--- src/rtl/poly1305_mac_sequencer.sv ---
// Poly1305 MAC sequencer: walks 16-byte blocks through the shared multiplier and reducer,
// keeps the accumulator and clamped key, and produces the 128-bit tag.
module poly1305_mac_sequencer #(
  parameter int TIMEOUT = 1024,
  parameter int CW      = 11
) (
  input  logic           clk,
  input  logic           reset_n,
  input  logic           start,
  input  logic [255:0]   otk,
  input  logic           blk_valid,
  output logic           blk_ready,
  input  logic [127:0]   blk_data,
  input  logic [4:0]     blk_bytes,
  input  logic           blk_last,
  output logic           mul_start,
  output logic [129:0]   mul_a,
  output logic [127:0]   mul_b,
  input  logic           mul_done,
  output logic           red_start,
  input  logic [129:0]   red_out,
  input  logic           red_done,
  output logic           tag_valid,
  output logic [127:0]   tag,
  output logic           busy,
  output logic           err
);

  typedef enum logic [2:0] {
    S_IDLE     = 3'd0,
    S_WAIT_BLK = 3'd1,
    S_ADD      = 3'd2,
    S_MUL_WAIT = 3'd3,
    S_RED_WAIT = 3'd4,
    S_FINAL    = 3'd5
  } state_e;

  localparam logic [129:0] P130  = 130'h3_ffff_ffff_ffff_ffff_ffff_ffff_ffff_fffb;
  localparam logic [127:0] CLAMP = 128'h0ffffffc_0ffffffc_0ffffffc_0fffffff;

  // Block integer: keep the low n bytes and set the pad bit just above them.
  function automatic logic [128:0] block_int(input logic [127:0] d, input logic [4:0] n);
    logic [128:0] m;
    m = {1'b0, d};
    for (int i = 0; i < 16; i++) begin
      if (5'(i) >= n) m[8*i +: 8] = 8'h00;
    end
    m[{n, 3'b000}] = 1'b1;
    return m;
  endfunction

  state_e         state_q, state_d;
  logic [129:0]   acc_q, acc_d;
  logic [127:0]   r_q, r_d, s_q, s_d;
  logic [128:0]   m_q, m_d;
  logic           last_q, last_d;
  logic [129:0]   mul_a_q, mul_a_d;
  logic [127:0]   mul_b_q, mul_b_d;
  logic           mul_start_q, mul_start_d, red_start_q, red_start_d;
  logic           tag_valid_q, tag_valid_d, err_q, err_d;
  logic [127:0]   tag_q, tag_d;
  logic [CW-1:0]  wd_q, wd_d;
  logic [130:0]   sum_s;
  logic           timeout_s;

  // State and datapath registers.
  always_ff @(posedge clk or negedge reset_n) begin
    if (!reset_n) begin
      state_q     <= S_IDLE;
      acc_q       <= 130'd0;
      r_q         <= 128'd0;
      s_q         <= 128'd0;
      m_q         <= 129'd0;
      last_q      <= 1'b0;
      mul_a_q     <= 130'd0;
      mul_b_q     <= 128'd0;
      mul_start_q <= 1'b0;
      red_start_q <= 1'b0;
      tag_valid_q <= 1'b0;
      err_q       <= 1'b0;
      tag_q       <= 128'd0;
      wd_q        <= '0;
    end else begin
      state_q     <= state_d;
      acc_q       <= acc_d;
      r_q         <= r_d;
      s_q         <= s_d;
      m_q         <= m_d;
      last_q      <= last_d;
      mul_a_q     <= mul_a_d;
      mul_b_q     <= mul_b_d;
      mul_start_q <= mul_start_d;
      red_start_q <= red_start_d;
      tag_valid_q <= tag_valid_d;
      err_q       <= err_d;
      tag_q       <= tag_d;
      wd_q        <= wd_d;
    end
  end

  assign sum_s     = {1'b0, acc_q} + {2'b00, m_q};
  assign timeout_s = (wd_q == CW'(TIMEOUT - 1));

  // Next-state and datapath update.
  always_comb begin
    state_d     = state_q;
    acc_d       = acc_q;
    r_d         = r_q;
    s_d         = s_q;
    m_d         = m_q;
    last_d      = last_q;
    mul_a_d     = mul_a_q;
    mul_b_d     = mul_b_q;
    tag_d       = tag_q;
    wd_d        = wd_q;
    mul_start_d = 1'b0;
    red_start_d = 1'b0;
    tag_valid_d = 1'b0;
    err_d       = 1'b0;
    case (state_q)
      S_IDLE: begin
        if (start) begin
          r_d     = otk[127:0] & CLAMP;
          s_d     = otk[255:128];
          acc_d   = 130'd0;
          state_d = S_WAIT_BLK;
        end else begin
          state_d = S_IDLE;
        end
      end
      S_WAIT_BLK: begin
        if (blk_valid) begin
          if ((blk_bytes == 5'd0) || (blk_bytes > 5'd16)) begin
            err_d = 1'b1;
          end else begin
            m_d     = block_int(blk_data, blk_bytes);
            last_d  = blk_last;
            state_d = S_ADD;
          end
        end else begin
          state_d = S_WAIT_BLK;
        end
      end
      S_ADD: begin
        // acc < p and m < 2^129, so one conditional subtraction fits in 130 bits.
        if (sum_s >= {1'b0, P130}) begin
          mul_a_d = sum_s[129:0] - P130;
        end else begin
          mul_a_d = sum_s[129:0];
        end
        mul_b_d     = r_q;
        mul_start_d = 1'b1;
        wd_d        = '0;
        state_d     = S_MUL_WAIT;
      end
      S_MUL_WAIT: begin
        if (mul_done) begin
          red_start_d = 1'b1;
          wd_d        = '0;
          state_d     = S_RED_WAIT;
        end else if (timeout_s) begin
          err_d   = 1'b1;
          state_d = S_IDLE;
        end else begin
          wd_d = wd_q + CW'(1);
        end
      end
      S_RED_WAIT: begin
        if (red_done) begin
          acc_d   = red_out;
          state_d = last_q ? S_FINAL : S_WAIT_BLK;
        end else if (timeout_s) begin
          err_d   = 1'b1;
          state_d = S_IDLE;
        end else begin
          wd_d = wd_q + CW'(1);
        end
      end
      S_FINAL: begin
        tag_d       = acc_q[127:0] + s_q;
        tag_valid_d = 1'b1;
        state_d     = S_IDLE;
      end
      default: begin
        state_d = S_IDLE;
      end
    endcase
  end

  // State-decoded outputs.
  always_comb begin
    blk_ready = (state_q == S_WAIT_BLK);
    busy      = (state_q != S_IDLE);
  end

  assign mul_start = mul_start_q;
  assign mul_a     = mul_a_q;
  assign mul_b     = mul_b_q;
  assign red_start = red_start_q;
  assign tag_valid = tag_valid_q;
  assign tag       = tag_q;
  assign err       = err_q;

endmodule

--- config.mk ---
export PLATFORM = asap7
export DESIGN_NAME = poly1305_mac_sequencer
export DESIGN_NICKNAME = d
export VERILOG_FILES = /design/src/rtl/poly1305_mac_sequencer.sv
export SDC_FILE = /design/constraint.sdc
export NUM_CORES = 2
export LEC_CHECK = 0
export ABC_AREA = 1
export BUFFER_PORTS_ARGS = -buffer_cell BUFx4_ASAP7_75t_R
export CORE_MARGIN = 0.75
export CORE_UTILIZATION = 59
export CORNER = TC
export CTS_CLUSTER_DIAMETER = 5
export DETAILED_ROUTE_END_ITERATION = 8
export PLACE_DENSITY_LB_ADDON = 0.12
export SLEW_MARGIN = 40
export SYNTH_ARGS = -nofsm -noshare
export SYNTH_HDL_FRONTEND = slang
export SYNTH_SLANG_ARGS = --single-unit
--- constraint.sdc ---
# times in ps, capacitances in fF
create_clock -name clk -period 930 [get_ports clk]
set_clock_uncertainty 10 [all_clocks]
set_input_delay 46.5 -clock clk [delete_from_list [all_inputs] [get_ports clk]]
set_output_delay 46.5 -clock clk [all_outputs]
set_load 0.5 [all_outputs]
==> results.yml <==
outcome:
  outcome: "completed"
min_path:
  worstHoldPathCells: 4
  hp-start: "blk_bytes[3]"
  hold_class: "input pin to flop"
  worstHoldEndpoint: "m_q[128]"
finish:
  fin_nets: 12900
  fin_util: 0.769
  syn2layout_area_growth_pct: 30.0
  n_fill_cell: 8360
  ff_latch_area_um2: 332
  layout-drive-gt1-share: 0.335
  diodes: 0
  multi_input_area_um2: 657
clock_network:
  postCtsSetupBuffers: 0
  cts_buffers: 120
  root_buffer: "BUFx16f"
  cts_htree_levels: 3
  cts_buffer_depth: 3
  clkSlewWorstSetupHoldPaths_ps: 13
  cts_resized: 0
  cts_tree: "built"
  insertion_delay_ps: 113
  clock_sinks: 876
synthesis:
  syn_avg_cell_area_um2: 0.119
  synth_cell_types: 41
  syn_area_um2: 1080
  synth_async_sr_flop_share: 1.00
  yosysWarnings: 1
  netlist_instances: 9082
  synth-seq-area-share: 0.308
  synth_seq_cells: 876
  synth_ff_type: "DFFASRHQNx1"
floorplanning:
  fp.coreArea_um2: 1820
  io_pins: 918
  placementRows: 158
  start_util: 0.592
  dieArea_um2: 1960
  die_w_um: 44.3
  dieHeight_um: 44.3
routing:
  drc: 0
  via_per_inst: 7.54
  drt-initial-drc-count: 2343
  antenna_violating_nets_post_route: 0
  via_count: 96800
  wl_per_cell_um: 2.71
  drt_wl_total_um: 34800
  drt-pass1-iter-count: 4
global_routing:
  grt_pass1_wl_um: 49900
  grt_overflow: 0
  grt_max_degree: 131
  grt_pass1_vias: 86800
  grtUsageTotal: 0.205
pwr:
  design_power_total_mw: 8.31
  ir_drop_mv: 4.33
  p_leak_nw: 1180
  power_density_nw_per_um2: 5920
run:
  maxCapViolations: 0
critical_path:
  critPathKind: "flop to flop"
  r2r-end: "mul_a[45]"
  cp_data_required_time_ps: 996
  timing.rr.start: "acc_q[1]"
  crit_path_end_kind: "flop"
  r2r_setup_slack_ps: 60
  path_max_fanout: 52
  reg2reg_depth: 23
  crit_path_start_kind: "flop"
  cp.arrival_ps: 936
timing:
  whs_ps: 10.6
  setup_tns_ps: 0
  relSlewSlack: 0.307
  fin_crit_ps: 870
  fmax_mhz: 1150
  setup_violations: 0
  hold_viol: 0
  setup_ws_ps: 60.0
  rsz0062_at_grt: "false"
  slew_viol_final: 0
  min_period_over_period: 0.935
  tightest_slew_ps: 222
placement:
  port_buffers: 873
  place_congestion: 0.703
  pre_cts_slack_ps: 110
  dp_hpwl_um: 25700
-- logic make-up (layout without fill, tap and decap cells) --
logic type / count (synthesis) / in the layout / share of synthesized area
buf+inv: 1781 / 4244 / 0.0835
compound gates: 2456 / 2456 / 0.233
flops: 876 / 876 / 0.308
xor+xnor: 641 / 641 / 0.0953
other cells: 2 / 898 / 0.0000810
fa+ha+maj: 16 / 16 / 0.00208
simple gates: 3310 / 3310 / 0.279
-- final cells by class --
cell class,count,share of cell area
Multi-Input combinational cell,6423,0.468
Sequential cell,876,0.237
Timing Repair Buffer,2608,0.164
Inverter,1410,0.0441
Clock buffer,148,0.0403
Tie cell,898,0.0280
Clock inverter,78,0.0108
Tap cell,396,0.00823
-- metal layers --
metal  GRT usage  wire, um  up-vias  share of wire
M7       0.00152        29        -        0.00083
M6      0.000882        51        8         0.0015
M5        0.0501      1400       71          0.040
M4        0.0777      5840     1344           0.17
M3         0.414     16800     9705           0.48
M2         0.463     10700    51400           0.31
M1             -         -    34300              -
-- worst max-delay path: stages, from the launching register on --
cell,delay [ps]
DFFASRHQNx1,86
INVx1,41
FAx1,44
INVx1,34
NAND2x1,24
AOI21x1,23
NAND3x1,34
AOI21x1,29
OAI21x1,28
NAND2x1,27
XOR2x2,43
NAND2x1,21
NOR2x1,25
NAND2x1,26
NOR2x1,18
NAND2x1,23
NOR2x1,25
NAND3x2,29
OAI21x1,19
BUFx10,34
BUFx24,37
NAND2x1,45
XOR2x2,35
OAI21x1,12
-- through the flow --
stage	instance area, um2	std cells
6_report	1400	12800
5_1_grt	1400	12800
4_1_cts	1390	12800
3_5_place_dp	1200	10900
3_3_place_gp	1200	10900
2_1_floorplan	1120	9978
-- cells in the mapped netlist (3+ instances only) --
cell / number / share of area
BUFx2: 333 / 0.022
NAND2x1: 844 / 0.068
AOI221x1: 7 / 0.0013
AND2x2: 599 / 0.049
INVx2: 6 / 0.00032
AO21x1: 1245 / 0.10
NOR3x1: 66 / 0.0098
BUFx3: 28 / 0.0023
NOR2x1: 1264 / 0.10
NAND2x2: 7 / 0.00095
OR3x1: 22 / 0.0018
AO22x1: 4 / 0.00049
XNOR2x2: 162 / 0.024
XOR2x2: 475 / 0.071
MAJx2: 14 / 0.0017
AOI211x1: 3 / 0.00049
AND3x1: 396 / 0.032
BUFx6f: 8 / 0.0011
DFFASRHQNx1: 876 / 0.31
AO221x1: 12 / 0.0016
AOI21x1: 471 / 0.051
OR2x2: 11 / 0.00089
OAI22x1: 10 / 0.0014
OAI21x1: 645 / 0.070
OR4x1: 3 / 0.00028
AO32x1: 12 / 0.0013
OA211x2: 8 / 0.00086
INVx1: 1404 / 0.057
NAND3x1: 78 / 0.012
NOR2x2: 3 / 0.00041
OA21x2: 38 / 0.0036
AND4x1: 14 / 0.0013
-- how the worst max path moves through the flow --
stage                 endpoint  startpoint  cells past startpoint
finish               mul_a[45]    acc_q[1]                     23
global route         mul_a[45]    acc_q[1]                     24
CTS                  mul_a[91]    acc_q[1]                     22
detailed placement   mul_a[91]    acc_q[1]                     22
global placement     mul_a[91]    acc_q[1]                     22
floorplan           mul_a[108]    acc_q[1]                     23
-- repair_timing --
action                     4_1_cts  5_1_grt
hold endpoints to repair       671        0
setup endpoints to repair        0        0
hold buffers                  1643        0
-- state kept, by name, indices dropped and copies added, names as in the netlist --
register / cells
last_q: 1
mul_start: 1
tag: 128
tag_valid: 1
m_q: 129
r_q: 106
mul_a: 130
wd_q: 11
err: 1
red_start: 1
state_q: 3
s_q: 128
mul_b: 106
acc_q: 130
-- report_power, final --
part | internal [mW] | switching [mW]
combinational | 2.03 | 2.10
clock | 1.42 | 0.648
sequential | 1.63 | 0.483
total | 5.08 | 3.23
-- layout by cell type, fill, tap and decap left out, types with 7 or more instances in the layout --
cell type,synthesis,layout
AND2x2,599,599
AND3x1,396,396
AND4x1,14,14
AO21x1,1245,1245
AO221x1,12,12
AO32x1,12,12
AOI21x1,471,471
AOI221x1,7,7
BUFx10,0,24
BUFx16f,0,21
BUFx2,333,1649
BUFx24,0,134
BUFx3,28,29
BUFx4,0,872
BUFx6f,8,17
BUFx8,0,8
CKINVDCx5p33,0,11
CKINVDCx8,0,8
DFFASRHQNx1,876,876
INVx1,1404,1400
INVx3,0,14
INVx4,0,13
INVx6,0,11
INVx8,0,8
MAJx2,14,14
NAND2x1,844,844
NAND2x2,7,7
NAND3x1,78,78
NOR2x1,1264,1264
NOR3x1,66,66
OA211x2,8,8
OA21x2,38,38
OAI21x1,645,645
OAI22x1,10,10
OR2x2,11,11
OR3x1,22,22
TIEHIx1,1,876
TIELOx1,1,22
XNOR2x2,162,162
XOR2x2,475,475
Power figures use the tool's default switching activity.
